===== src/rtl/wb_pipe_stage_pkg.sv =====
// ============================================================================
// Module : wb_pipe_stage_pkg
// Brief  : Shared defines and helpers for the MEM->WB write-back pipeline stage.
// Rev    : 1.0  initial release
// ============================================================================
`default_nettype none

`ifndef WB_PIPE_STAGE_DEFINES
`define WB_PIPE_STAGE_DEFINES
`define True                     1'b1
`define False                    1'b0
`define ZeroWord                 32'h0000_0000
`define NOPRegAddr               5'b00000
`define WB_LANES_DEF             1
`define WB_REC_W(addr_w, data_w) ((addr_w) + 1 + (data_w))
`endif

package wb_pipe_stage_pkg;

    localparam int C_CNT_W = 32;

    // Number of set bits in a request vector of up to 32 lanes.
    function automatic logic [5:0] popcount32(input logic [31:0] v);
        logic [5:0] cnt;
        cnt = 6'd0;
        for (int i = 0; i < 32; i++) begin
            cnt = cnt + 6'(v[i]);
        end
        return cnt;
    endfunction

endpackage

`default_nettype wire


===== src/rtl/wb_skid_slot.sv =====
// ============================================================================
// Module : wb_skid_slot
// Brief  : One valid+payload register with load and clear; clear wins.
// Rev    : 1.0  initial release
// ============================================================================
`default_nettype none

module wb_skid_slot #(
    parameter int WIDTH = 38
) (
    input  logic             clk,
    input  logic             rst,
    input  logic             load,
    input  logic             clear,
    input  logic [WIDTH-1:0] d,
    output logic             valid,
    output logic [WIDTH-1:0] q
);

    logic             r_valid;
    logic [WIDTH-1:0] r_q;

    always_ff @(posedge clk) begin
        if (rst) begin
            r_valid <= 1'b0;
            r_q     <= '0;
        end else if (clear) begin
            r_valid <= 1'b0;
        end else if (load) begin
            r_valid <= 1'b1;
            r_q     <= d;
        end
    end

    assign valid = r_valid;
    assign q     = r_q;

endmodule

`default_nettype wire


===== src/rtl/wb_pipe_stage.sv =====
// ============================================================================
// Module : wb_pipe_stage
// Brief  : Multi-lane MEM->WB register with valid/ready, 2-entry skid buffer,
//          flush and x0-write filtering. Optional perf counters: WB_PIPE_PERF_EN.
// Rev    : 1.0  initial release
// ============================================================================
`default_nettype none

module wb_pipe_stage
    import wb_pipe_stage_pkg::*;
#(
    parameter int LANES         = `WB_LANES_DEF,
    parameter int ADDR_W        = 5,
    parameter int DATA_W        = 32,
    parameter int ZERO_REG_DROP = 1
) (
    input  logic                    clk,
    input  logic                    rst,
    input  logic                    rdy,
    input  logic                    flush,
    input  logic                    in_valid,
    output logic                    in_ready,
    input  logic [LANES*ADDR_W-1:0] in_w_addr,
    input  logic [LANES-1:0]        in_w_req,
    input  logic [LANES*DATA_W-1:0] in_w_data,
    output logic                    out_valid,
    input  logic                    out_ready,
    output logic [LANES*ADDR_W-1:0] out_w_addr,
    output logic [LANES-1:0]        out_w_req,
    output logic [LANES*DATA_W-1:0] out_w_data
`ifdef WB_PIPE_PERF_EN
    ,
    output logic [C_CNT_W-1:0]      perf_stall_cnt,
    output logic [C_CNT_W-1:0]      perf_wr_cnt
`endif
);

    localparam int LANE_W = `WB_REC_W(ADDR_W, DATA_W);
    localparam int REC_W  = LANES * LANE_W;

    logic [REC_W-1:0] w_in_rec;
    logic [REC_W-1:0] w_main_d;
    logic [REC_W-1:0] w_main_q;
    logic [REC_W-1:0] w_skid_q;
    logic             w_main_valid;
    logic             w_skid_valid;
    logic             w_accept;
    logic             w_retire;
    logic             w_main_load;
    logic             w_main_clear;
    logic             w_skid_load;
    logic             w_skid_clear;

    // Per-lane record {data, req, addr}; req is filtered for x0 on capture.
    for (genvar i = 0; i < LANES; i++) begin : g_lane
        logic w_req_f;
        assign w_req_f = in_w_req[i] &
                         ~((ZERO_REG_DROP != 0) && (in_w_addr[i*ADDR_W +: ADDR_W] == '0));
        assign w_in_rec[i*LANE_W +: LANE_W] = {in_w_data[i*DATA_W +: DATA_W], w_req_f,
                                               in_w_addr[i*ADDR_W +: ADDR_W]};
        assign out_w_addr[i*ADDR_W +: ADDR_W] = w_main_q[i*LANE_W +: ADDR_W];
        assign out_w_req[i]                   = w_main_q[i*LANE_W + ADDR_W] & w_main_valid;
        assign out_w_data[i*DATA_W +: DATA_W] = w_main_q[i*LANE_W + ADDR_W + 1 +: DATA_W];
    end

    // Only skid_valid is stateful here; rdy/flush just gate it, so a full
    // skid blocks input starting the cycle after it fills.
    assign in_ready  = rdy & ~w_skid_valid & ~flush;
    assign out_valid = w_main_valid;

    assign w_accept = in_valid & in_ready;
    assign w_retire = w_main_valid & out_ready & rdy;

    assign w_main_load  = rdy & ~flush & (~w_main_valid | w_retire) & (w_skid_valid | w_accept);
    assign w_main_clear = rdy & (flush | (w_retire & ~w_main_load));
    assign w_main_d     = w_skid_valid ? w_skid_q : w_in_rec;

    assign w_skid_load  = rdy & ~flush & w_accept & w_main_valid & ~w_retire;
    assign w_skid_clear = rdy & (flush | (w_skid_valid & w_main_load));

    wb_skid_slot #(
        .WIDTH (REC_W)
    ) u_main (
        .clk   (clk),
        .rst   (rst),
        .load  (w_main_load),
        .clear (w_main_clear),
        .d     (w_main_d),
        .valid (w_main_valid),
        .q     (w_main_q)
    );

    wb_skid_slot #(
        .WIDTH (REC_W)
    ) u_skid (
        .clk   (clk),
        .rst   (rst),
        .load  (w_skid_load),
        .clear (w_skid_clear),
        .d     (w_in_rec),
        .valid (w_skid_valid),
        .q     (w_skid_q)
    );

`ifdef WB_PIPE_PERF_EN
    logic [C_CNT_W-1:0] r_stall_cnt;
    logic [C_CNT_W-1:0] r_wr_cnt;
    logic [5:0]         w_wr_pop;

    assign w_wr_pop = popcount32(32'(out_w_req));

    always_ff @(posedge clk) begin
        if (rst) begin
            r_stall_cnt <= '0;
            r_wr_cnt    <= '0;
        end else if (rdy) begin
            if (w_main_valid & ~out_ready) begin
                r_stall_cnt <= r_stall_cnt + 32'd1;
            end
            if (w_retire) begin
                r_wr_cnt <= r_wr_cnt + 32'(w_wr_pop);
            end
        end
    end

    assign perf_stall_cnt = r_stall_cnt;
    assign perf_wr_cnt    = r_wr_cnt;
`endif

endmodule

`default_nettype wire


===== config.mk =====
export PLATFORM = asap7
export DESIGN_NAME = wb_pipe_stage
export DESIGN_NICKNAME = d
export VERILOG_FILES = /design/src/rtl/wb_pipe_stage_pkg.sv /design/src/rtl/wb_skid_slot.sv /design/src/rtl/wb_pipe_stage.sv
export SDC_FILE = /design/constraint.sdc
export NUM_CORES = 1
export LEC_CHECK = 0
export BUFFER_PORTS_ARGS = -buffer_cell BUFx3_ASAP7_75t_R
export CORE_UTILIZATION = 50
export CORNER = TC
export CTS_BUF_LIST = BUFx4_ASAP7_75t_R
export DETAILED_ROUTE_END_ITERATION = 6
export PLACE_DENSITY = 0.76
export SYNTH_ARGS = -nofsm -noshare
export SYNTH_HDL_FRONTEND = slang
export SYNTH_HIERARCHICAL = 1
export SYNTH_MINIMUM_KEEP_SIZE = 0
export SYNTH_SLANG_ARGS = --single-unit

===== constraint.sdc =====
# times in ps, capacitances in fF
create_clock -name clk -period 260 [get_ports clk]
set_clock_uncertainty 15 [all_clocks]
set_input_delay 13 -clock clk [delete_from_list [all_inputs] [get_ports clk]]
set_output_delay 13 -clock clk [all_outputs]
set_load 2 [all_outputs]

==> qor.txt, run 1 <==
OUTCOME
--------------------------------------------------------------------------------------
Status                                                                    complete, but fails checks
Violations in the final reports                                           setup timing

LAYOUT
--------------------------------------------------------------------------------------
Post-layout instance area                                                   70.3 sq um
Final-layout fill cell count                                                       561
Fraction of layout instances using a drive strength above 1                      0.541
Synthesis-to-finish area growth                                                  28.3%
Final #Nets                                                                        647
Number of antenna diodes                                                             0

CLOCK TREE
--------------------------------------------------------------------------------------
Clock tree from TritonCTS                                                         done
Clock root cell                                                                  BUFx4
Number of buffers on the longest clock path                                          2
Clk sinks                                                                           78
TritonCTS Buffers                                                                    9
Clock-pin slew on the worst setup and hold paths                                 27 ps
Depth of the CTS H-tree                                                              3
Clock insertion delay at the later pin of the skew report                        64 ps

DRT
--------------------------------------------------------------------------------------
Number of vias per cell                                                           6.61
M3 WL post-DR                                                              596 microns
Via total after detailed routing                                                  4524
Count of unresolved DRC violations after routing                                     0
Post-route M2 wirelength                                                   458 microns
Antenna violation net count after detailed routing                                   0
Top Metal Used                                                                      M5
Initial DRC Count                                                                  172
WL per Instance                                                           1.79 microns
Count of TritonRoute iterations in the first routing pass                            4
Total wire length after detailed routing                                  1230 microns
M4 wire length                                                             112 microns

YOSYS
--------------------------------------------------------------------------------------
Synth area leaders                                                        DFFHQNx1 (41%), OA211x2 (16%), OR3x1 (12%)
Post-synthesis instance total                                                      451
Net Count, Synth                                                                   495
Area share of the largest cell type after synthesis                              0.415
Avg Cell Area, Syn                                                         0.122 sq um
Post-synthesis instance area                                                54.8 sq um
Sequential cell area fraction in the yosys report                                0.415
Biggest area consumer among synthesized cells                                 DFFHQNx1
Flop and latch count out of synthesis                                               78
Yosys Warn Count                                                                    34
Number of distinct standard cells referenced by the synthesized netlist             17

MIN PATH
--------------------------------------------------------------------------------------
Worst hold path stage count                                                          4
Endpoint, Worst Hold                                                      u_skid/q[5]$_SDFFE_PP0P_
Hold Crit Class                                                           primary input to flop
Worst hold path startpoint                                                    in_w_req

STA
--------------------------------------------------------------------------------------
Number of hold violations in the final report                                        0
Final period utilization                                                          1.04
Least-Margin Pin Slew                                                          81.1 ps
Pins over their slew limit                                                           0
Maximum clock rate                                                            3700 MHz
Unrepaired setup endpoints after global routing                                    yes
Final setup slack of the worst path                                           -10.3 ps
Setup-failing EPs final                                                             71
Final critical-path required period                                             270 ps
Tightest slew margin relative to the limit                                       0.747

CRITICAL PATH
--------------------------------------------------------------------------------------
Category of the worst setup path launch point                                     flop
Signal arrival time at the worst endpoint                                       315 ps
Largest fanout on the critical path                                                 39
Required arrival time at the worst endpoint                                     304 ps
Worst Reg-to-Reg Cells                                                               7
Sequence of cells on the critical path                                    INVx2, BUFx3, BUFx10, AND2x2, AO21x1, OR3x1, OA211x2
Crit Path Category                                                        flop to flop
Kind of end point of the critical path                                            flop
Slowest stage cell, crit path                                                 DFFHQNx1
Longest individual stage delay on the worst path                                 57 ps
Startpoint of the worst register-to-register path                         u_skid/valid$_SDFFE_PP0P_
Endpoint of the lowest-slack register-to-register path                    u_main/q[6]$_SDFFE_PP0P_
Register-to-register path setup slack                                           -10 ps

DIE
--------------------------------------------------------------------------------------
Initial standard-cell utilization of the core                                    0.513
Number of top-level pins                                                            84
Total core area                                                              107 sq um
Die Outline Area                                                             156 sq um
Die span in y                                                             12.5 microns
Number of placement rows                                                            38
Width of the die                                                          12.5 microns

GLOBAL ROUTE
--------------------------------------------------------------------------------------
Overflow left after global routing                                                   0
Vias in the first global route                                                    4328
Global routing usage summed across all routing layers                           0.0958
Wire length of the first global-routing pass                              1930 microns
Largest net degree at the start of global routing                                   40

PLACE
--------------------------------------------------------------------------------------
IO buf count                                                                        83
Routability congestion estimate                                                  0.528
Post-place instance area                                                    61.8 sq um
HPWL after DPL                                                             734 microns

POWER AND IR DROP
--------------------------------------------------------------------------------------
Switching pwr                                                               0.000186 W
Switching share of power                                                         0.271
Static leakage power                                                           75.0 nW
Power density relative to cell area                                       9770 nW/um^2
Clock Power Share                                                                0.307
Worst vdd ir                                                                   4.35 mV
Sequential Power Share                                                           0.535
Total internal power                                                        0.000501 W
Total Power                                                                 0.000687 W
Logic gate share of total power                                                  0.158

RUN
--------------------------------------------------------------------------------------
Number of maximum-capacitance violations                                             0

-- synth_stat cells --
| cell type | n |
|---|---|
| OA211x2 | 77 |
| BUFx12f | 6 |
| OR5x1 | 1 |
| BUFx2 | 25 |
| AND3x1 | 5 |
| BUFx3 | 2 |
| BUFx6f | 1 |
| DFFHQNx1 | 78 |
| INVx2 | 3 |
| INVx1 | 86 |
| OR3x1 | 74 |
| AO21x1 | 37 |
| AND2x2 | 41 |
| OA21x2 | 8 |
| BUFx4f | 4 |
| AND4x1 | 2 |
| AO21x2 | 1 |
-- worst max path at each step --
stage	slack [ps]	to	start	cells after the start
after CTS	-2	u_main/q[16]$_SDFFE_PP0P_	u_main/valid$_SDFFE_PP0P_	8
after floorplan	-11	u_main/q[10]$_SDFFE_PP0P_	u_skid/valid$_SDFFE_PP0P_	9
after global placement	-0.8	u_skid/q[19]$_SDFFE_PP0P_	u_skid/valid$_SDFFE_PP0P_	7
after detailed placement	-5	u_skid/q[12]$_SDFFE_PP0P_	u_skid/valid$_SDFFE_PP0P_	7
after global routing	-12	u_main/q[19]$_SDFFE_PP0P_	u_main/valid$_SDFFE_PP0P_	8
final	-10	u_main/q[6]$_SDFFE_PP0P_	u_skid/valid$_SDFFE_PP0P_	7
-- cells in the final DEF (no fill, tap or decap) --
cell type  instances
INVx1             83
AO21x1            37
AND3x4             1
INVx6              2
DFFHQNx1          78
INVx3              2
INVx2              6
BUFx10             1
BUFx4              9
INVx5              3
AND4x1             2
OA21x2             8
AND2x4             2
INVx4              3
AND3x2             1
OR5x1              1
BUFx3             88
AND2x6             2
BUFx6f            11
AO21x2             1
AND2x2            38
INVx8              1
OA211x2           77
OR3x1             74
AND3x1             4
BUFx2             73
-- area by class of cell --
class / count / area [sq um] / share of cell area
multi-input combinational: 248 / 24.6 / 0.349
sequential: 78 / 22.7 / 0.323
timing repair buffer: 173 / 14.8 / 0.211
inverter: 89 / 4.10 / 0.0583
tap: 76 / 2.22 / 0.0315
clock buffer: 9 / 0.919 / 0.0131
clock inverter: 7 / 0.598 / 0.00850
timing repair inverter: 4 / 0.379 / 0.00539
-- repair_timing --
action | in CTS | in global routing
gates resized for setup | 16 | 11
pin swaps | 2 | 3
endpoints found under the hold margin | 59 | 0
gates cloned | 3 | 6
hold buffers | 73 | 0
setup buffers | 1 | 1
setup endpoints to repair | 74 | 75
-- flip-flops by register name, summed over array words and instances (netlist names) --
signal	flops
u_skid/q	38
u_skid/valid	1
u_main/valid	1
u_main/q	38
-- metrics by stage --
stage | setup TNS [ps] | utilization | worst slack, ps | instances | hold slack, ps
detailed placement | -158 | 0.578 | -5.38 | 584 | 41.6
global placement | -12.8 | 0.578 | -0.844 | 584 | 41.4
finish | -244 | 0.658 | -10.3 | 684 | 1.06
global route | -631 | 0.658 | -11.7 | 684 | 0.158
floorplan | -639 | - | -11.5 | 451 | 22.1
CTS | -13.4 | 0.648 | -2.27 | 677 | 0.0379
-- kinds of logic after synthesis --
group	Yosys count	share of synthesized area
compound gates	123	0.240
flops	78	0.415
simple gates	123	0.197
buf+inv	127	0.148
-- critical path, delay by kind of cell (launching register included) --
family | cells | cell delay, ps
AND/OR/NAND/NOR | 2 | 62
AO/OA/AOI/OAI | 2 | 57
flip-flops | 1 | 57
buffers and inverters | 3 | 59
-- power by group through the flow --
stage / clock network (W) / registers, W / logic, W
2_1_floorplan: 0 / 0.000383 / 0.0000556
3_5_place_dp: 0 / 0.000383 / 0.0000858
5_1_grt: 0.000222 / 0.000368 / 0.000113
3_3_place_gp: 0 / 0.000383 / 0.0000855
4_1_cts: 0.000212 / 0.000368 / 0.000107
6_report: 0.000211 / 0.000368 / 0.000109
-- layer usage --
layer | GRT usage | up-vias
M7 | 0 | -
M1 | - | 1822
M2 | 0.203 | 2365
M6 | 0 | 0
M4 | 0.0285 | 58
M5 | 0.0336 | 0
M3 | 0.202 | 279
(Power assumes the default switching activity.)
==> run 2: changes to the inputs <==
CORE_UTILIZATION = 40   (was 50)
GPL_TIMING_DRIVEN = 0   (was not set)
PLACE_DENSITY = 0.64   (was 0.76)
==> qor.txt, run 2 (same netlist as run 1, synthesis figures left out) <==
GLOBAL ROUTE
--------------------------------------------------------------------------
Wire length of the first global-routing pass                  2060 microns   +6.6%
Global routing usage summed across all routing layers               0.0842   -0.0116
GR Layer Usage M4                                                   0.0200   -0.00855
Overflow left after global routing                                       0   unchanged
M2 Usage GRT                                                         0.192   -0.0106
Largest net degree at the start of global routing                       13   -68%
Vias in the first global route                                        4325   -0.069%
Busiest grt layer                                                       M2
Grt M3 use                                                           0.162   -0.0403

STA
--------------------------------------------------------------------------
Least-Margin Pin Slew                                              40.3 ps   -40.7 ps
Final setup slack of the worst path                               -27.4 ps   -17.0 ps
Number of hold violations in the final report                            0   unchanged
TNS Setup                                                         -1643 ps   -1399 ps
Tightest slew margin relative to the limit                           0.874   +0.127
Setup-failing EPs final                                                 77   +8.5%
Final period utilization                                              1.11   +0.0655
Unrepaired setup endpoints after global routing                        yes
Pins over their slew limit                                               0   unchanged
Final critical-path required period                                 287 ps   +17.0 ps
Maximum clock rate                                                3480 MHz   -5.9%

CLOCK TREE
--------------------------------------------------------------------------
Clk sinks                                                               78   unchanged
Clock root cell                                                      BUFx4
Clock tree from TritonCTS                                             done
Clock-pin slew on the worst setup and hold paths                     24 ps   -3 ps
TritonCTS Buffers                                                        9   unchanged
Clock insertion delay at the later pin of the skew report            64 ps   about the same
Depth of the CTS H-tree                                                  3   unchanged
Number of buffers on the longest clock path                              2   unchanged

OUTCOME
--------------------------------------------------------------------------
Status                                                        complete, but fails checks
Violations in the final reports                               setup timing

DIE
--------------------------------------------------------------------------
Number of placement rows                                                43   +13%
Width of the die                                              13.7 microns   +9.9%
Die span in y                                                 13.7 microns   +9.9%
Initial standard-cell utilization of the core                        0.405   -0.108
Total core area                                                  135 sq um   +27%
Number of top-level pins                                                84   unchanged
Die Outline Area                                                 188 sq um   +21%

CRITICAL PATH
--------------------------------------------------------------------------
Largest fanout on the critical path                                     10   -74%
Kind of end point of the critical path                                flop
Crit Path Category                                            flop to flop
Register-to-register path setup slack                               -27 ps   -17 ps
Required arrival time at the worst endpoint                         297 ps   -7 ps
Worst Reg-to-Reg Cells                                                   9   +2
Category of the worst setup path launch point                         flop
Startpoint of the worst register-to-register path             u_skid/valid$_SDFFE_PP0P_
Signal arrival time at the worst endpoint                           324 ps   +10 ps
Endpoint of the lowest-slack register-to-register path        u_skid/q[27]$_SDFFE_PP0P_

PLACE
--------------------------------------------------------------------------
Routability congestion estimate                                      0.535   +1.5%
Post-placement worst setup slack                                  -38.3 ps   -32.9 ps
IO buf count                                                            83   unchanged
HPWL after DPL                                                 861 microns   +17%
Placed cell count                                                      620   +6.2%

DRT
--------------------------------------------------------------------------
Total wire length after detailed routing                      1300 microns   +6.1%
M4 wire length                                                  77 microns   -31%
M3 WL post-DR                                                  617 microns   +3.5%
Post-route M2 wirelength                                       545 microns   +19%
Antenna violation net count after detailed routing                       0   unchanged
Initial DRC Count                                                       89   -48%
Number of vias per cell                                               6.34   -4.1%
Count of unresolved DRC violations after routing                         0   unchanged
Via total after detailed routing                                      4676   +3.4%
WL per Instance                                               1.76 microns   -1.5%
Count of TritonRoute iterations in the first routing pass                4   unchanged

POWER AND IR DROP
--------------------------------------------------------------------------
Worst vdd ir                                                       3.53 mV   -19%
Total Power                                                     0.000681 W   -0.90%
Total internal power                                            0.000506 W   +0.91%
Switching pwr                                                   0.000175 W   -5.8%
Switching share of power                                             0.257   -0.0133
Logic gate share of total power                                      0.179   +0.021
Sequential Power Share                                               0.540   +0.005
Power density relative to cell area                           8990 nW/um^2   -8.0%
Clock Power Share                                                    0.281   -0.026
Static leakage power                                               85.6 nW   +14%

LAYOUT
--------------------------------------------------------------------------
Highest-count cells in the layout ignoring fill and taps      BUFx3 (96), BUFx2 (95), INVx1 (83)
Final #Nets                                                            691   +6.8%
Utilization after layout                                             0.559   -0.0983
Final Instance Count excl. Fillers                                     737   +7.7%
Number of antenna diodes                                                 0   unchanged
Synthesis-to-finish area growth                                      38.2%
Fraction of layout instances using a drive strength above 1          0.571   +0.0303
Most common cell after layout, fill and taps aside                   BUFx3

MIN PATH
--------------------------------------------------------------------------
Worst hold path stage count                                              5   +1
Worst hold path startpoint                                             rst
Hold Crit Class                                               primary input to flop
Endpoint, Worst Hold                                          u_main/q[33]$_SDFFE_PP0P_

RUN
--------------------------------------------------------------------------
Number of maximum-capacitance violations                                 0   unchanged

## run 2: cell type report
cell class	count	area, sq um
buffer	38	5.23
timing repair buffer	185	15.8
multi-input combinational	246	24.2
sequential	78	22.7
inverter	89	4.02
clock buffer	9	0.919
tap	86	2.51
clock inverter	6	0.365
fill	776	59.7
## run 2: power by group through the flow
stage	clock [W]	sequential (W)	combinational, W
detailed placement	0	0.000383	0.0000937
finish	0.000191	0.000368	0.000122
global placement	0	0.000383	0.0000932
CTS	0.000193	0.000368	0.000120
global route	0.000205	0.000368	0.000128
floorplan	0	0.000383	0.0000556
## run 2: layer usage
| layer | vias to the layer above | part of all wire |
|---|---|---|
| M7 | - | 0 |
| M6 | 0 | 0 |
| M5 | 0 | 0.046 |
| M4 | 65 | 0.059 |
| M3 | 248 | 0.47 |
| M2 | 2457 | 0.42 |
| M1 | 1906 | - |
## run 2: worst max-delay path by stage
stage                                            to  depth (start not counted)                 startpoint  slack (ps)
after floorplan           u_main/q[10]$_SDFFE_PP0P_                          9  u_skid/valid$_SDFFE_PP0P_         -11
final                     u_skid/q[27]$_SDFFE_PP0P_                          9  u_skid/valid$_SDFFE_PP0P_         -27
after CTS                 u_skid/q[20]$_SDFFE_PP0P_                          9  u_skid/valid$_SDFFE_PP0P_         -25
after detailed placement   u_main/q[7]$_SDFFE_PP0P_                          9  u_skid/valid$_SDFFE_PP0P_         -38
after global routing      u_skid/q[18]$_SDFFE_PP0P_                          9  u_skid/valid$_SDFFE_PP0P_         -35
after global placement    u_main/q[11]$_SDFFE_PP0P_                          9  u_skid/valid$_SDFFE_PP0P_         -37
## run 2: timing repair
item | CTS | global route
hold buffers | 77 | 2
pin swaps | 25 | 8
setup buffers | 10 | 9
cloned | 1 | 3
endpoints found under the setup margin | 76 | 77
hold endpoints to repair | 62 | 2
resized for setup | 18 | 17
## run 2: per-stage QoR
stage / instance area [sq um] / hold slack (ps)
6_report: 75.8 / 8.42
5_1_grt: 75.8 / 4.58
4_1_cts: 73.8 / 0.628
3_5_place_dp: 65.2 / 40.1
3_3_place_gp: 65.2 / 40.5
2_1_floorplan: 55.4 / 22.1
## run 2: critical path: stages, from the launching register on
cell and delay [ps]:
DFFHQNx1 57, INVx2 15, BUFx3 22, BUFx6f 19, OA21x2 18, OA21x2 28, INVx1 19, AND2x4 27
BUFx4f 24, OA211x2 29
==> run 3: changes to the inputs <==
CORE_UTILIZATION = 52   (was 40)
PLACE_DENSITY = 0.79   (was 0.64)
==> qor.txt, run 3 (same netlist as run 1, synthesis figures left out) <==
CRITICAL PATH
--------------------------------------------------------------------------
Worst Reg-to-Reg Cells                                                   9   unchanged
Crit Path Category                                            flop to flop
Category of the worst setup path launch point                         flop
Signal arrival time at the worst endpoint                           332 ps   +8 ps
Logic depth of the worst setup path including buffers                    9   unchanged
Longest individual stage delay on the worst path                     57 ps   about the same
Most Frequent Cell on Critical Path                                BUFx12f
Sequence of cells on the critical path                        INVx2, INVx3, AND4x1, AND3x4, INVx4, BUFx12f, BUFx12f, OR3x1, OA211x2
Kind of end point of the critical path                                flop
Slowest stage cell, crit path                                     DFFHQNx1
Required arrival time at the worst endpoint                         305 ps   +8 ps
Delay-heaviest family, CP                                     simple AND/OR/NAND/NOR gates
Largest fanout on the critical path                                      5   -5
Worst path buffer plus inverter count                                    5   unchanged

STA
--------------------------------------------------------------------------
Final critical-path required period                                 287 ps   -0.262 ps
Unrepaired setup endpoints after global routing                        yes
Number of hold violations in the final report                            0   unchanged
Maximum clock rate                                                3480 MHz   about the same
Tightest slew margin relative to the limit                           0.874   about the same
Final period utilization                                              1.10   about the same
Setup-failing EPs final                                                 77   unchanged
Final setup slack of the worst path                               -27.1 ps   +0.262 ps
Pins over their slew limit                                               0   unchanged
TNS Setup                                                         -1544 ps   +99.7 ps
Least-Margin Pin Slew                                              40.2 ps   -0.114 ps

CLOCK TREE
--------------------------------------------------------------------------
Clock root cell                                                      BUFx4
Clock-pin slew on the worst setup and hold paths                     27 ps   +2 ps
Clock insertion delay at the later pin of the skew report            65 ps   about the same
TritonCTS Buffers                                                        9   unchanged
Depth of the CTS H-tree                                                  3   unchanged
Clk sinks                                                               78   unchanged
Number of buffers on the longest clock path                              2   unchanged
Clock tree from TritonCTS                                             done

DIE
--------------------------------------------------------------------------
Width of the die                                              12.3 microns   -10%
Die span in y                                                 12.3 microns   -10%
Number of placement rows                                                37   -14%
Die Outline Area                                                 150 sq um   -20%
Initial standard-cell utilization of the core                        0.538   +0.133
Number of top-level pins                                                84   unchanged
Total core area                                                  102 sq um   -25%

POWER AND IR DROP
--------------------------------------------------------------------------
Power density relative to cell area                           9240 nW/um^2   +2.8%
Worst vdd ir                                                       4.40 mV   +25%
Clock Power Share                                                    0.302   +0.021
Static leakage power                                               87.5 nW   +2.2%
Logic gate share of total power                                      0.176   -0.003
Switching share of power                                             0.272   +0.0143
Switching pwr                                                   0.000191 W   +9.1%
Total internal power                                            0.000513 W   +1.4%
Sequential Power Share                                               0.522   -0.018
Total Power                                                     0.000704 W   +3.4%

PLACE
--------------------------------------------------------------------------
HPWL after DPL                                                 848 microns   -1.5%
Post-placement worst setup slack                                  -31.1 ps   +7.19 ps
Routability congestion estimate                                      0.561   +4.7%
Placed cell count                                                      608   -1.9%
IO buf count                                                            83   unchanged

GLOBAL ROUTE
--------------------------------------------------------------------------
Global routing usage summed across all routing layers                0.105   +0.0210
Vias in the first global route                                        4484   +3.7%
Largest net degree at the start of global routing                       15   +2
Overflow left after global routing                                       0   unchanged
Wire length of the first global-routing pass                  2050 microns   -0.24%

OUTCOME
--------------------------------------------------------------------------
Status                                                        complete, but fails checks
Violations in the final reports                               setup timing

LAYOUT
--------------------------------------------------------------------------
Fraction of layout instances using a drive strength above 1          0.576   +0.00414
Utilization after layout                                             0.747   +0.188
Final #Nets                                                            694   +0.43%
Highest-count cells in the layout ignoring fill and taps      BUFx3 (97), BUFx2 (94), INVx1 (82)
Most common cell after layout, fill and taps aside                   BUFx3
Final Instance Count excl. Fillers                                     729   -1.1%
Synthesis-to-finish area growth                                      39.0%
Number of antenna diodes                                                 0   unchanged

DRT
--------------------------------------------------------------------------
WL per Instance                                               1.83 microns   +4.0%
Via total after detailed routing                                      4810   +2.9%
Count of unresolved DRC violations after routing                         0   unchanged
Total wire length after detailed routing                      1340 microns   +2.8%
Post-route M2 wirelength                                       484 microns   -11%
Count of TritonRoute iterations in the first routing pass                4   unchanged
Initial DRC Count                                                      157   +76%
M3 WL post-DR                                                  643 microns   +4.2%
Antenna violation net count after detailed routing                       0   unchanged
M4 wire length                                                 145 microns   +88%
Number of vias per cell                                               6.60   +4.0%

RUN
--------------------------------------------------------------------------
Number of maximum-capacitance violations                                 0   unchanged

MIN PATH
--------------------------------------------------------------------------
Hold Crit Class                                               primary input to flop
Worst hold path stage count                                              5   unchanged

run 3: per-layer routing:
layer | GRT usage | share of wire
M5 | 0.0382 | 0.048
M4 | 0.0311 | 0.11
M2 | 0.230 | 0.36
M6 | 0 | 0
M3 | 0.215 | 0.48
M7 | 0 | 0
run 3: final timing paths:
path	startpoint	to	slack, ps
worst max-delay path	u_skid/valid$_SDFFE_PP0P_	u_skid/q[29]$_SDFFE_PP0P_	-27
worst min-delay path	in_w_data[27]	u_skid/q[33]$_SDFFE_PP0P_	4
worst max register to register	u_skid/valid$_SDFFE_PP0P_	u_skid/q[29]$_SDFFE_PP0P_	-27
worst min register to register	u_skid/q[4]$_SDFFE_PP0P_	u_skid/q[4]$_SDFFE_PP0P_	60
run 3: repair_timing:
| action | 4_1_cts | 5_1_grt |
|---|---|---|
| setup buffers | 10 | 8 |
| hold buffers | 78 | 0 |
| setup endpoints to repair | 76 | 77 |
| pin swaps | 12 | 30 |
| hold endpoints to repair | 62 | 0 |
| gates cloned | 4 | 6 |
| resized for setup | 25 | 20 |
run 3: area by class of cell:
class	instances	area, sq um
clock inverter	7	0.598
tap	74	2.16
fill	479	25.7
timing repair buffer	188	16.1
buffer	37	5.32
inverter	89	4.05
clock buffer	9	0.919
sequential	78	22.7
multi-input combinational	247	24.3
run 3: per-stage QoR:
stage / instance area (sq um) / hold slack, ps
2_1_floorplan: 55.4 / 22.1
3_3_place_gp: 64.9 / 40.9
3_5_place_dp: 64.9 / 40.9
4_1_cts: 74.4 / 2.15
5_1_grt: 76.2 / 0.464
6_report: 76.2 / 4.39
run 3: tightest hold or removal path, delay by kind of cell:
kind                   cells  cell delay [ps]
buffers and inverters      3               50
AOI/OAI and AO/OA          1               22
and+or+nand+nor            1               14
run 3: power by group through the flow:
stage,clock [W],combinational [W],sequential [W]
after floorplan,0,0.0000556,0.000383
after global placement,0,0.0000925,0.000383
after detailed placement,0,0.0000931,0.000383
after CTS,0.000213,0.000119,0.000368
after global routing,0.000225,0.000129,0.000368
final,0.000213,0.000124,0.000368
